File: config.mk
export PLATFORM = ihp-sg13g2
export DESIGN_NAME = clause_flag_collector
export DESIGN_NICKNAME = d
export VERILOG_FILES = /design/src/rtl/clause_flag_collector.sv
export SDC_FILE = /design/constraint.sdc
export NUM_CORES = 1
export LEC_CHECK = 0
export CORE_ASPECT_RATIO = 0.7
export CORE_MARGIN = 20
export CORE_UTILIZATION = 50
export DETAILED_ROUTE_END_ITERATION = 10
export DONT_BUFFER_PORTS = 1
export GPL_TIMING_DRIVEN = 0
export PLACE_DENSITY = 0.7
export SYNTH_ARGS = -nofsm -noshare
export SYNTH_HDL_FRONTEND = slang
export SYNTH_SLANG_ARGS = --single-unit
File: constraint.sdc
create_clock -name in_clk -period 1.5 [get_ports in_clk]
set_input_delay 0.075 -clock in_clk [delete_from_list [all_inputs] [get_ports in_clk]]
set_output_delay 0.075 -clock in_clk [all_outputs]
set_load 0.02 [all_outputs]
File: src/rtl/clause_flag_collector.sv
// Collects streamed clause results into a flag vector and supplies
// random compare-node choice bits for the unsatisfied-clause tree.
module clause_flag_collector #(
  parameter int unsigned MAXIMUM_BIT_WIDTH_OF_CLAUSES_INDEX = 3,
  parameter logic [15:0] LFSR_SEED = 16'hACE1
) (
  input  logic in_clk,
  input  logic in_reset_n,
  input  logic in_start,
  input  logic in_result_valid,
  input  logic [MAXIMUM_BIT_WIDTH_OF_CLAUSES_INDEX-1:0] in_result_index,
  input  logic in_result_satisfied,
  output logic out_result_ready,
  input  logic in_ack,
  output logic [(1<<MAXIMUM_BIT_WIDTH_OF_CLAUSES_INDEX)-1:0] out_clause_satisfied,
  output logic [(1<<MAXIMUM_BIT_WIDTH_OF_CLAUSES_INDEX)-2:0] out_settings,
  output logic out_flags_valid,
  output logic [MAXIMUM_BIT_WIDTH_OF_CLAUSES_INDEX:0] out_unsat_count,
  output logic out_all_satisfied,
  output logic out_error
);

  localparam int W = MAXIMUM_BIT_WIDTH_OF_CLAUSES_INDEX;
  localparam int N = 1 << W;
  localparam logic [15:0] SEED = (LFSR_SEED == 16'h0) ? 16'h0001 : LFSR_SEED;

  typedef enum logic [1:0] {
    S_IDLE,
    S_COLLECT,
    S_READY
  } state_t;

  state_t state, state_n;

  logic [N-1:0] received;
  logic [15:0]  lfsr;
  logic         accept;
  logic         dup;
  logic         full;

  assign accept = in_result_valid & (state == S_COLLECT) & ~in_start;
  assign dup    = received[in_result_index];
  assign full   = &received;

  always_comb begin
    state_n = state;
    if (in_start) begin
      state_n = S_COLLECT;
    end else begin
      unique case (state)
        S_IDLE:    state_n = S_IDLE;
        S_COLLECT: if (full) state_n = S_READY;
        S_READY:   if (in_ack) state_n = S_IDLE;
        default:   state_n = S_IDLE;
      endcase
    end
  end

  always_ff @(posedge in_clk or negedge in_reset_n) begin
    if (!in_reset_n) begin
      state <= S_IDLE;
    end else begin
      state <= state_n;
    end
  end

  always_ff @(posedge in_clk or negedge in_reset_n) begin
    if (!in_reset_n) begin
      out_clause_satisfied <= '1;
      received             <= '0;
      out_unsat_count      <= '0;
      out_error            <= 1'b0;
    end else if (in_start) begin
      out_clause_satisfied <= '1;
      received             <= '0;
      out_unsat_count      <= '0;
      out_error            <= 1'b0;
    end else if (accept) begin
      if (dup) begin
        out_error <= 1'b1;
      end else begin
        out_clause_satisfied[in_result_index] <= in_result_satisfied;
        received[in_result_index]             <= 1'b1;
        if (!in_result_satisfied) begin
          out_unsat_count <= out_unsat_count + (W+1)'(1);
        end
      end
    end
  end

  // Galois x^16+x^14+x^13+x^11+1; frozen while the tree holds its selection
  always_ff @(posedge in_clk or negedge in_reset_n) begin
    if (!in_reset_n) begin
      lfsr <= SEED;
    end else if (state != S_READY) begin
      lfsr <= (lfsr >> 1) ^ (lfsr[0] ? 16'hB400 : 16'h0000);
    end
  end

  assign out_result_ready  = (state == S_COLLECT);
  assign out_flags_valid   = (state == S_READY);
  assign out_all_satisfied = out_flags_valid & (out_unsat_count == '0);
  assign out_settings      = lfsr[N-2:0];

endmodule

File: ihp-sg13g2_excerpts/config.mk
# From ihp-sg13g2/config.mk (excerpt)
# A value set with ?= is a default, which the design's own settings replace.
export DONT_USE_CELLS += \
sg13g2_lgcp_1 \
sg13g2_sighold \
sg13g2_slgcp_1 \
sg13g2_dfrbp_2
export IO_PLACER_V ?= Metal2
export IO_PLACER_H ?= Metal3
export CORE_MARGIN ?= 17.5
export PLACE_DENSITY ?= 0.65
export MIN_ROUTING_LAYER    ?= Metal2
export MAX_ROUTING_LAYER    ?= Metal5
File: ihp-sg13g2_excerpts/tech.lef
# From ihp-sg13g2/lef/sg13g2_tech.lef (excerpt)
LAYER Metal1
  TYPE ROUTING ;
  DIRECTION HORIZONTAL ;
  PITCH 0.42 ;
  WIDTH 0.16 ;
END Metal1
LAYER Metal2
  TYPE ROUTING ;
  DIRECTION VERTICAL ;
  PITCH 0.48 ;
  WIDTH 0.20 ;
END Metal2
LAYER Metal3
  TYPE ROUTING ;
  DIRECTION HORIZONTAL ;
  PITCH 0.42 ;
  WIDTH 0.20 ;
END Metal3
LAYER Metal4
  TYPE ROUTING ;
  DIRECTION VERTICAL ;
  PITCH 0.48 ;
  WIDTH 0.20 ;
END Metal4
LAYER Metal5
  TYPE ROUTING ;
  DIRECTION HORIZONTAL ;
  PITCH 0.42 ;
  WIDTH 0.20 ;
END Metal5
# From ihp-sg13g2/lef/sg13g2_stdcell.lef (excerpt)
SITE CoreSite
  CLASS CORE ;
  SIZE 0.48 BY 3.78 ;
END CoreSite
File: ihp-sg13g2_excerpts/setRC.tcl
# From ihp-sg13g2/setRC.tcl (excerpt)
# kohm/um and pF/um, for estimates until the routed wires are extracted.
set_layer_rc -layer Metal2 -resistance 2.53519E-03 -capacitance 1.69121E-04
set_layer_rc -layer Metal3 -resistance 1.54329E-03 -capacitance 1.82832E-04
set_layer_rc -layer Metal4 -resistance 6.31424E-04 -capacitance 1.66454E-04
set_layer_rc -layer Metal5 -resistance 6.84051E-04 -capacitance 8.57431E-05
set_wire_rc -signal -resistance 2.07259E-03 -capacitance 1.73072E-04
set_wire_rc -clock -resistance 2.48603E-03 -capacitance 1.44812E-04
File: ihp-sg13g2_excerpts/cells.lib
/* An excerpt, not the whole library; the values are those that the flow read. It holds, for a
   selection of cell families, the type with the most instances after synthesis of the first run.
   Some cells of the worst setup path after synthesis of the first run are included. Some of that
   path's arcs have their delay table, in full. Of an arc's conditions, only those that set its
   delay on the path are kept. Everything else is left out. */
/* ihp-sg13g2/lib/sg13g2_stdcell_typ_1p20V_25C.lib */
library (sg13g2_stdcell_typ_1p20V_25C) {
  delay_model : table_lookup;
  capacitive_load_unit (1,pf);
  leakage_power_unit : "1pW";
  time_unit : "1ns";
  voltage_unit : "1V";
  nom_temperature : 25;
  nom_voltage : 1.2;
  operating_conditions (sg13g2_stdcell_typ_1p20V_25C) {
    process : 1;
    temperature : 25;
    voltage : 1.2;
  }
  lu_table_template (TIMING_DELAY_7x7ds1) {
    variable_1 : input_net_transition;
    variable_2 : total_output_net_capacitance;
  }
  cell (sg13g2_dfrbpq_1) {
    area : 48.9888;
    cell_leakage_power : 510.516;
    pin (Q) {
      direction : "output";
      function : "IQ";
      max_capacitance : 0.3;
    }
    pin (CLK) {
      direction : "input";
      capacitance : 0.00276968;
      rise_capacitance : 0.00296935;
      fall_capacitance : 0.00253673;
    }
    pin (D) {
      direction : "input";
      capacitance : 0.00141962;
      rise_capacitance : 0.00140953;
      fall_capacitance : 0.00142972;
    }
    pin (RESET_B) {
      direction : "input";
      capacitance : 0.00508666;
      rise_capacitance : 0.00509659;
      fall_capacitance : 0.00507838;
    }
    ff (IQ,IQN) {
      clear : "RESET_B'";
      clocked_on : "CLK";
      next_state : "D";
    }
  }
  cell (sg13g2_inv_1) {
    area : 5.4432;
    cell_leakage_power : 63.0032;
    pin (Y) {
      direction : "output";
      function : "!(A)";
      max_capacitance : 0.3;
    }
    pin (A) {
      direction : "input";
      capacitance : 0.00286745;
      rise_capacitance : 0.0029192;
      fall_capacitance : 0.00281571;
    }
  }
  cell (sg13g2_mux2_1) {
    area : 18.144;
    pin (X) {
      direction : "output";
      function : "(!S*A0)+(S*A1)";
      max_capacitance : 0.3;
      timing () {
        related_pin : "S";
        timing_sense : negative_unate;
        timing_type : combinational;
        when : "(A0 * !A1)";
        cell_rise (TIMING_DELAY_7x7ds1) {
          index_1 ("0.0186, 0.0966, 0.174, 0.3294, 0.6408, 1.263, 2.5074");
          index_2 ("0.001, 0.0234, 0.039, 0.0648, 0.108, 0.18, 0.3");
          values ( \
            "0.115562, 0.184804, 0.228487, 0.300162, 0.420002, 0.619189, 0.950864", \
            "0.148863, 0.218209, 0.261906, 0.333675, 0.453421, 0.652689, 0.984593", \
            "0.169573, 0.238893, 0.282511, 0.354227, 0.473924, 0.673092, 1.00505", \
            "0.198968, 0.268352, 0.312032, 0.383808, 0.503451, 0.702602, 1.03451", \
            "0.239616, 0.309238, 0.352924, 0.424786, 0.544443, 0.743686, 1.07545", \
            "0.291374, 0.361519, 0.405289, 0.477068, 0.596893, 0.796155, 1.12786", \
            "0.354329, 0.426147, 0.46997, 0.541779, 0.661602, 0.861093, 1.19323" \
          );
        }
      }
    }
    pin (A0) {
      direction : "input";
      capacitance : 0.00278055;
      rise_capacitance : 0.00282301;
      fall_capacitance : 0.00273808;
    }
    pin (A1) {
      direction : "input";
      capacitance : 0.00288461;
      rise_capacitance : 0.0029269;
      fall_capacitance : 0.00284232;
    }
    pin (S) {
      direction : "input";
      capacitance : 0.00505031;
      rise_capacitance : 0.00509659;
      fall_capacitance : 0.00500403;
    }
  }
  cell (sg13g2_nand2b_1) {
    area : 9.072;
    pin (Y) {
      direction : "output";
      function : "!(!A_N*B)";
      max_capacitance : 0.3;
      timing () {
        related_pin : "B";
        timing_sense : negative_unate;
        timing_type : combinational;
        cell_fall (TIMING_DELAY_7x7ds1) {
          index_1 ("0.0186, 0.0966, 0.174, 0.3294, 0.6408, 1.263, 2.5074");
          index_2 ("0.001, 0.0234, 0.039, 0.0648, 0.108, 0.18, 0.3");
          values ( \
            "0.0378554, 0.132506, 0.196462, 0.302053, 0.478916, 0.773413, 1.26427", \
            "0.0611691, 0.167966, 0.232847, 0.338875, 0.515902, 0.81089, 1.30158", \
            "0.0754259, 0.198831, 0.266945, 0.37446, 0.551809, 0.846785, 1.33795", \
            "0.0940075, 0.24977, 0.326231, 0.441276, 0.622631, 0.918241, 1.40941", \
            "0.118875, 0.329258, 0.423382, 0.556032, 0.754215, 1.0608, 1.55492", \
            "0.15409, 0.447406, 0.570418, 0.737968, 0.97323, 1.31611, 1.83709", \
            "0.205912, 0.609021, 0.783527, 1.00924, 1.31097, 1.72908, 2.32408" \
          );
        }
      }
    }
    pin (A_N) {
      direction : "input";
      capacitance : 0.00224218;
      rise_capacitance : 0.0022721;
      fall_capacitance : 0.00221226;
    }
    pin (B) {
      direction : "input";
      capacitance : 0.00302537;
      rise_capacitance : 0.00314371;
      fall_capacitance : 0.00290704;
    }
  }
  cell (sg13g2_nor2_1) {
    area : 7.2576;
    cell_leakage_power : 82.9235;
    pin (Y) {
      direction : "output";
      function : "!(A+B)";
      max_capacitance : 0.3;
    }
    pin (A) {
      direction : "input";
      capacitance : 0.00304068;
      rise_capacitance : 0.00301218;
      fall_capacitance : 0.00306918;
    }
    pin (B) {
      direction : "input";
      capacitance : 0.00291906;
      rise_capacitance : 0.00299277;
      fall_capacitance : 0.00284534;
    }
  }
}
# After elaboration in Yosys (flattened, before gate mapping)
# Index checks and enable logic that the tools add are counted.
# word_totals
output_inout_bits	23
regBits	39
# op_classes
bitwise	6
add_sub_neg	1
eq_ne	7
n_reduce_logical	9
mux	23
n_lt_le_gt_ge	2
# op_table
operator	count
8-bit 2-to-1 mux	6
16-bit 2-to-1 mux	1
4-bit 2-to-1 mux	4
15-bit by 16-bit XOR with 16-bit output	1
8-bit bitwise mux	1
8-bit OR	1
8-bit AND reduction	1
2-bit 2-to-1 mux	3
2-bit != test, second input constant	3
2-bit AND reduction	3
1-bit 2-to-1 mux	5
4-bit by 1-bit adder with 4-bit output, second input constant	1
4-bit logical NOT	1
3-bit by 4-bit < comparator with 1-bit output, second input constant	1
2-bit one-hot mux with 2 select lines	1
2-bit nonzero test	2
1-bit bitwise AND	3
1-bit binary-select mux with 3-bit select	1
1-bit demux with 3-bit select	1
3-bit by 1-bit >= comparator with 1-bit output, second input constant	1
3-bit by 2-bit != test with 1-bit output, second input constant	1
3-bit != test, second input constant	1
3-bit AND reduction	1
2-bit by 1-bit equality test with 1-bit output, second input constant	1
other kinds (3)	3

# Depth between registers and ports, before layout
# Gate-level depths: netlist of the first run.
# logic_depth
word_depth	8
mapped_depth	6
depth_no_buf	4

# Worst setup path after synthesis of the first run
# OpenSTA, ideal clock, no wires.
# synth_path
kind	flip-flop to flip-flop
startpoint	register state[1]
endpoint	register out_clause_satisfied[0]
stages_incl_launch_ff	6
period_less_slack_ns	0.899
setup_time_ns	0.118
setup_slack_ns	0.601
path_buffers	1
arrival_time_ns	0.781
path_cell_list	dfrbpq_1 nand3b_1 buf_2 nor4_1 nand2b_1 mux2_1
# synth_via
elab_chain_cells	5
# synth_lines
element	line_no	source
start, declared	33	state_t state, state_n;
start signal, assigned	63	state <= state_n;
2-bit by 1-bit equality test with 1-bit output	41	assign accept = in_result_valid & (state == S_COLLECT) & ~in_start;
1-bit bitwise AND (2 in series)	41	
2-bit nonzero test (no source line)	-	
2-bit AND reduction (no source line)	-	
end signal, assigned by index	82	out_clause_satisfied[in_result_index] <= in_result_satisfied;
end, declared	15	output logic [(1<<MAXIMUM_BIT_WIDTH_OF_CLAUSES_INDEX)-1:0] out_clause_satisfied,
# No other way between the ends.
# A chain may end at the register's enable or synchronous reset.

# Worst setup path in the final report of the first run
# layout_path
startpoint	register state[0]
endpoint	output port out_all_satisfied
# layout_via
elab_chain_cells	2
# layout_lines
element	line_no	source
2-bit equality test	101	assign out_flags_valid = (state == S_READY);
1-bit bitwise AND	102	assign out_all_satisfied = out_flags_valid & (out_unsat_count == '0);
end, declared	19	output logic out_all_satisfied,
# No other way between the ends.

# Use of the excerpt's cells after synthesis of the first run
# synth_cell_usage
cell_type	count	area_um2
dfrbpq_1	39	1910.6
nor2_1	34	246.8
inv_1	23	125.2
mux2_1	21	381.0
nand2b_1	4	36.3
other types (19)	80	785.5
all cells	201	3485.3

# Cell delays on the worst setup path before layout of the first run
# OpenSTA, ideal clock, no wires.
# synth_launch
kind	flip-flop to flip-flop
launch_clk_at_ns	0.0000
# synth_path_arcs
cell_type	pins	edges	input_transition_ns	load_cap_pF	cell_delay_ns
dfrbpq_1	CLK to Q	rise to fall	0.0000	0.0110	0.1697
nand3b_1	A_N to Y	fall to fall	0.0431	0.0054	0.1131
buf_2	A to X	fall to fall	0.0731	0.0278	0.1230
nor4_1	D to Y	fall to rise	0.0556	0.0061	0.1448
nand2b_1	B to Y	rise to fall	0.1666	0.0050	0.0958
mux2_1	S to X	fall to rise	0.0595	0.0014	0.1343
# synth_capture
arrival_time_ns	0.7808
required_ns	1.3819
setup_slack_ns	0.6011

==> flow_summary_export.csv, run 1 <==
group,metric,value,unit
logic_synthesis,synth_seq_area_share,0.548,
setup_path,worstPathMaxFanout,8,
timing,fmaxAchievable,729,MHz
floorplan,n_tap_cell,0,
timing,grt_setup_unrepaired,"no",
clock_network,h-tree-depth,3,
routing,first_pass_iters,4,
power,ir_drop,0.00338,V
global_routing,grt_use_total,0.0570,
logic_synthesis,synth-seq-cells,39,
floorplan,io_pins,32,
setup_path,r2r_start,"state[1]",
logic_synthesis,yosysWarningCount,1,
setup_path,worstReg2RegEnd,"out_clause_satisfied[7]",
timing,setup_viol,0,
setup_path,ff2ff_setup_slack,260,ps
power,p_leak,0.184,uW
routing,drt_iter0_drc,70,
floorplan,die-area,15400,sq um
logic_synthesis,synth-main-ff-cell,"dfrbpq_1",
global_routing,grt_max_degree,40,
flow_run,maxCapViolations,0,
cells_and_area,fin_cells,231,
logic_synthesis,synth_nets,210,
floorplan,initial_core_util,0.546,
routing,wl_per_cell,27.1,um
cells_and_area,synthToLayoutAreaGrowth,8.59,%
routing,num_vias,1422,
floorplan,die_y,110,um
place,gp_congestion,0.481,
floorplan,die_w,140,um
routing,post-route-drc-count,0,
logic_synthesis,syn_inst,201,
logic_synthesis,synth.most_common_cell,"dfrbpq_1",
timing,layout_min_cycle_time,1370,ps
hold_path,hold_path_class,"input port to flop",
logic_synthesis,synth_area_leaders,"dfrbpq_1 (55%), mux2_1 (11%), nor2_1 (7.1%)",
global_routing,grt_pass1_wl,9700,um
place,io_buffer_count,0,
clock_network,clk_latency,230,ps
timing,worst_pin_slew,278,ps
timing,finClkSkew,4.61,ps
routing,routed_wirelength,6260,um
floorplan,rows,17,
clock_network,cts_tree,"built",
logic_synthesis,yosys.cell_types.count,24,
setup_path,cp-start-kind,"flop",
global_routing,antenna_found_initial,0,
routing,postRouteAntennaNets,0,
logic_synthesis,syn-cell-area,3490,sq um
timing,drv_fanout,0,
cells_and_area,drive_above_1_share,0.0649,
setup_path,reg2reg_depth,6,
timing,final-hold-violation-count,0,
timing,setup_tns,0,ps
place,dp_hpwl,4550,um
floorplan,core-area,6380,sq um
clock_network,clockBufferDepth,2,
logic_synthesis,synth_top_area_frac,0.548,
hold_path,hold_depth,4,
logic_synthesis,avgSynthCellArea,17.3,sq um
routing,viasPerCell,6.16,
global_routing,gr-total-overflow,0,
timing,drv_slew,0,
outcome,status,"complete, no violations",
clock_network,cts_sinks,39,
timing,maxSlewHeadroom,0.889,
hold_path,hold_start,"in_result_index[1]",
power,power-per-cell-area,515,nW/um^2
place,dpl.cell_count,213,
cells_and_area,antennaDiodeCount,0,
timing,period_share,0.915,
clock_network,post_cts_resized,0,
setup_path,path_class,"flop to output pin",
clock_network,cts_buffers,9,
clock_network,cts_hold_buf,2,
logic_synthesis,synth_top_area_cell,"dfrbpq_1",
setup_path,required,1420,ps
clock_network,ctsRootBufferMaster,"buf_4",
hold_path,holdPathEnd,"received[0]",
power,p_total,1950,uW
setup_path,endpoint_kind,"output pin",
clock_network,path_clk_slew,40,ps
setup_path,cp.arrival,1300,ps
cells_and_area,final_nets,241,
logic_synthesis,synth_top_cells_by_count,"dfrbpq_1 (39), nor2_1 (34), inv_1 (23)",
global_routing,grt_pass1_vias,1481,
clock_network,cts_setup_buffers,0,
kinds of logic (layout without fill, tap and decap cells):
logic type | after synthesis | after routing | share of synthesized area
simple gates | 74 | 74 | 0.180
buf+inv | 42 | 72 | 0.0906
flops | 39 | 39 | 0.548
compound gates | 22 | 22 | 0.0598
mux | 21 | 21 | 0.109
xor+xnor | 3 | 3 | 0.0125
stage by stage:
step | hold WS [ps] | util | setup WS, ps | cell area, sq um
after floorplan | 172 | - | 601 | 3490
after CTS | 62.7 | 0.586 | 104 | 3740
final | 71.8 | 0.593 | 128 | 3780
after detailed placement | 198 | 0.560 | 186 | 3570
after global routing | 65.1 | 0.593 | 18.5 | 3780
after global placement | 198 | 0.546 | 446 | 3490
worst max path at each step:
| stage | end | from | cells past startpoint |
|---|---|---|---|
| 2_1_floorplan | out_clause_satisfied[0] | state[1] | 5 |
| 3_3_place_gp | out_clause_satisfied[6] | state[1] | 5 |
| 3_5_place_dp | out_clause_satisfied[3] | in_result_index[1] | 8 |
| 4_1_cts | out_all_satisfied | state[0] | 6 |
| 5_1_grt | out_all_satisfied | state[0] | 6 |
| 6_report | out_all_satisfied | state[0] | 6 |
layout by cell type, fill, tap and decap left out:
| cell | synthesis | final |
|---|---|---|
| buf_16 | 1 | 1 |
| or2_1 | 1 | 1 |
| dlygate4sd3_1 | 0 | 2 |
| buf_1 | 13 | 31 |
| nor2_1 | 34 | 34 |
| nand3b_1 | 2 | 2 |
| nor2b_1 | 6 | 6 |
| mux2_1 | 21 | 21 |
| nand2b_1 | 4 | 4 |
| inv_1 | 23 | 24 |
| o21ai_1 | 2 | 2 |
| nand3_1 | 7 | 7 |
| nand2_1 | 3 | 3 |
| buf_2 | 4 | 4 |
| nor4_1 | 3 | 3 |
| a22oi_1 | 3 | 3 |
| a21oi_1 | 16 | 16 |
| dfrbpq_1 | 39 | 39 |
| xnor2_1 | 2 | 2 |
| nand4_1 | 5 | 5 |
| xor2_1 | 1 | 1 |
| and2_1 | 2 | 2 |
| a21o_1 | 1 | 1 |
| nor3_1 | 7 | 7 |
| buf_4 | 1 | 10 |
worst max-delay path: stages, from the launching register on:
cell and delay [ps]:
dfrbpq_1 200, nand2b_1 80, buf_1 110, buf_1 200, buf_1 140, buf_1 180, nor2b_1 150
registers in the layout (all words and copies together) (netlist names):
| signal | cells |
|---|---|
| lfsr | 16 |
| out_clause_satisfied | 8 |
| received | 8 |
| out_unsat_count | 4 |
| state | 2 |
| out_error | 1 |
report_power, final:
group / internal (uW) / total, uW / switching, uW
Combinational: 41.4 / 98.1 / 56.6
Sequential: 1390 / 1400 / 10.3
Clock: 222 / 450 / 228
layout make-up:
class | instances | area (sq um)
Buffer | 19 | 191
Clock buffer | 9 | 131
Clock inverter | 1 | 5.44
Fill cell | 321 | 2600
Inverter | 23 | 125
Multi-Input combinational cell | 120 | 1260
Sequential cell | 39 | 1910
Timing Repair Buffer | 20 | 163
layer usage:
metal   GRT usage  wire (um)  vias to the layer above
Metal4          0        142                        0
Metal3     0.0898       2810                       25
Metal2      0.145       3310                      651
Metal1          -          -                      746
Metal5          0          0                        -
(Power assumes the default switching activity.)
==> run 2: changes to the inputs <==
--- a/config.mk
+++ b/config.mk
@@ -12,6 +12,7 @@
 export DONT_BUFFER_PORTS = 1
 export GPL_TIMING_DRIVEN = 0
 export PLACE_DENSITY = 0.7
+export RECOVER_POWER = 100
 export SYNTH_ARGS = -nofsm -noshare
 export SYNTH_HDL_FRONTEND = slang
 export SYNTH_SLANG_ARGS = --single-unit
==> flow_summary_export.csv, run 2 (synthesis results as in run 1) <==
group,metric,value,unit
outcome,status,"complete, no violations",
hold_path,hold_path_class,"input port to flop",
clock_network,ctsRootBufferMaster,"buf_4",
clock_network,clk_latency,230,ps
global_routing,grt_max_degree,40,
clock_network,h-tree-depth,3,
power,p_leak,0.184,uW
clock_network,cts_buffers,9,
hold_path,hold_start,"in_result_index[1]",
routing,routed_wirelength,6260,um
setup_path,cp-start-kind,"flop",
floorplan,n_tap_cell,0,
floorplan,initial_core_util,0.546,
timing,setup_viol,0,
timing,period_share,0.915,
routing,num_vias,1425,
cells_and_area,largest_register_ffs,16,
floorplan,die_w,140,um
cells_and_area,drive_above_1_share,0.0563,
timing,final-hold-violation-count,0,
timing,drv_fanout,0,
setup_path,critPathBufInv,4,
setup_path,cp_top_family,"buffers and inverters",
global_routing,grt_pass1_vias,1481,
setup_path,worstPathMaxFanout,8,
routing,drt_iter0_drc,73,
power,p_total,1950,uW
timing,grt_setup_unrepaired,"no",
routing,metal3WireLength,2830,um
global_routing,gr-total-overflow,0,
setup_path,cp.arrival,1300,ps
routing,wl_per_cell,27.1,um
setup_path,reg2reg_depth,6,
power,ir_drop,0.00338,V
place,io_buffer_count,0,
setup_path,crit_top_cell,"buf_1",
cells_and_area,layout_commonest_cell,"dfrbpq_1",
clock_network,cts_sinks,39,
routing,metal4WireLength,130,um
setup_path,cp_slowest_stage_delay,200,ps
routing,postRouteAntennaNets,0,
cells_and_area,reg_top3,"lfsr: 16 flops, out_clause_satisfied: 8 flops, received: 8 flops",
floorplan,io_pins,32,
setup_path,r2r_start,"received[4]",
timing,finClkSkew,5.37,ps
timing,setup_tns,0,ps
power,power-per-cell-area,516,nW/um^2
place,dp_hpwl,4550,um
floorplan,die-area,15400,sq um
timing,maxSlewHeadroom,0.889,
cells_and_area,synthToLayoutAreaGrowth,8.54,%
timing,drv_slew,0,
setup_path,path_cells,"nand2b_1 -> buf_1 -> buf_1 -> buf_1 -> buf_1 -> nor2b_1",
global_routing,antenna_found_initial,0,
global_routing,grt_use_total,0.0570,
place,gp_congestion,0.481,
flow_run,maxCapViolations,0,
cells_and_area,fill_cells,322,
routing,post-route-drc-count,0,
hold_path,holdPathEnd,"received[0]",
hold_path,hold_depth,4,
clock_network,clockBufferDepth,2,
floorplan,rows,17,
timing,layout_min_cycle_time,1370,ps
timing,worst_pin_slew,279,ps
setup_path,path_class,"flop to output pin",
cells_and_area,final_nets,241,
setup_path,critPathSlowestCell,"dfrbpq_1",
setup_path,ff2ff_setup_slack,190,ps
cells_and_area,final_cell_mix,"dfrbpq_1 (39), nor2_1 (34), buf_1 (32)",
routing,first_pass_iters,4,
cells_and_area,antennaDiodeCount,0,
timing,fmaxAchievable,728,MHz
floorplan,core-area,6380,sq um
routing,metal2_length,3300,um
setup_path,worstReg2RegEnd,"out_clause_satisfied[3]",
clock_network,cts_tree,"built",
routing,viasPerCell,6.17,
global_routing,grt_pass1_wl,9700,um
setup_path,endpoint_kind,"output pin",
setup_path,required,1420,ps
floorplan,die_y,110,um
cells_and_area,top_register,"lfsr",
clock_network,path_clk_slew,40,ps
-- run 2: changes by cell type in the layout (fill, tap and decap cells not counted) --
cell	delta
buf_2	-1
buf_1	+1
buf_4	-1
dlygate4sd2_1	+1
-- run 2: power breakdown --
| group | switching [uW] | internal, uW |
|---|---|---|
| clock | 232 | 222 |
| combinational | 56.4 | 41.0 |
| sequential | 10.3 | 1390 |
| total | 299 | 1650 |
-- run 2: worst max path at each step --
stage	startpoint	to	slack [ps]	cells after the start
after floorplan	state[1]	out_clause_satisfied[0]	600	5
after global placement	state[1]	out_clause_satisfied[6]	450	5
after detailed placement	in_result_index[1]	out_clause_satisfied[3]	190	8
after CTS	state[0]	out_all_satisfied	100	6
after global routing	state[0]	out_all_satisfied	20	6
final	state[0]	out_all_satisfied	130	6
-- run 2: cell type report --
| class | instances | area (sq um) | area share |
|---|---|---|---|
| inverters | 23 | 125 | 0.0331 |
| clock buffers | 9 | 131 | 0.0345 |
| multi-input cells | 120 | 1260 | 0.333 |
| repair buffers | 20 | 163 | 0.0432 |
| clock inverters | 1 | 5.44 | 0.00144 |
| plain buffers | 19 | 189 | 0.0499 |
| flip-flops and latches | 39 | 1910 | 0.505 |
-- run 2: timing repair --
action                                 4_1_cts  5_1_grt
setup buffers                                0        0
gates resized for setup                      0        0
endpoints found under the hold margin       40        0
hold buffers                                 2        0
-- run 2: worst register-to-register path, stage by stage, from the launching register on --
cell           delay, ps
dfrbpq_1             200
mux2_1               130
a22oi_1               90
dlygate4sd2_1        220
buf_1                160
nand3_1              210
mux2_1               180
-- run 2: metrics by stage --
stage / utilization / instances / worst slack, ps / area [sq um] / hold slack, ps
2_1_floorplan: - / 201 / 601 / 3490 / 172
6_report: 0.592 / 231 / 127 / 3780 / 72.0
4_1_cts: 0.586 / 225 / 104 / 3740 / 62.7
3_5_place_dp: 0.560 / 213 / 186 / 3570 / 198
3_3_place_gp: 0.546 / 201 / 446 / 3490 / 198
5_1_grt: 0.592 / 231 / 18.5 / 3780 / 65.1
-- run 2: metal layers --
metal,GRT usage,share of wire,vias to the layer above
Metal1,-,-,746
Metal2,0.145,0.53,652
Metal3,0.0898,0.45,27
Metal4,0,0.021,0
Metal5,0,0,-
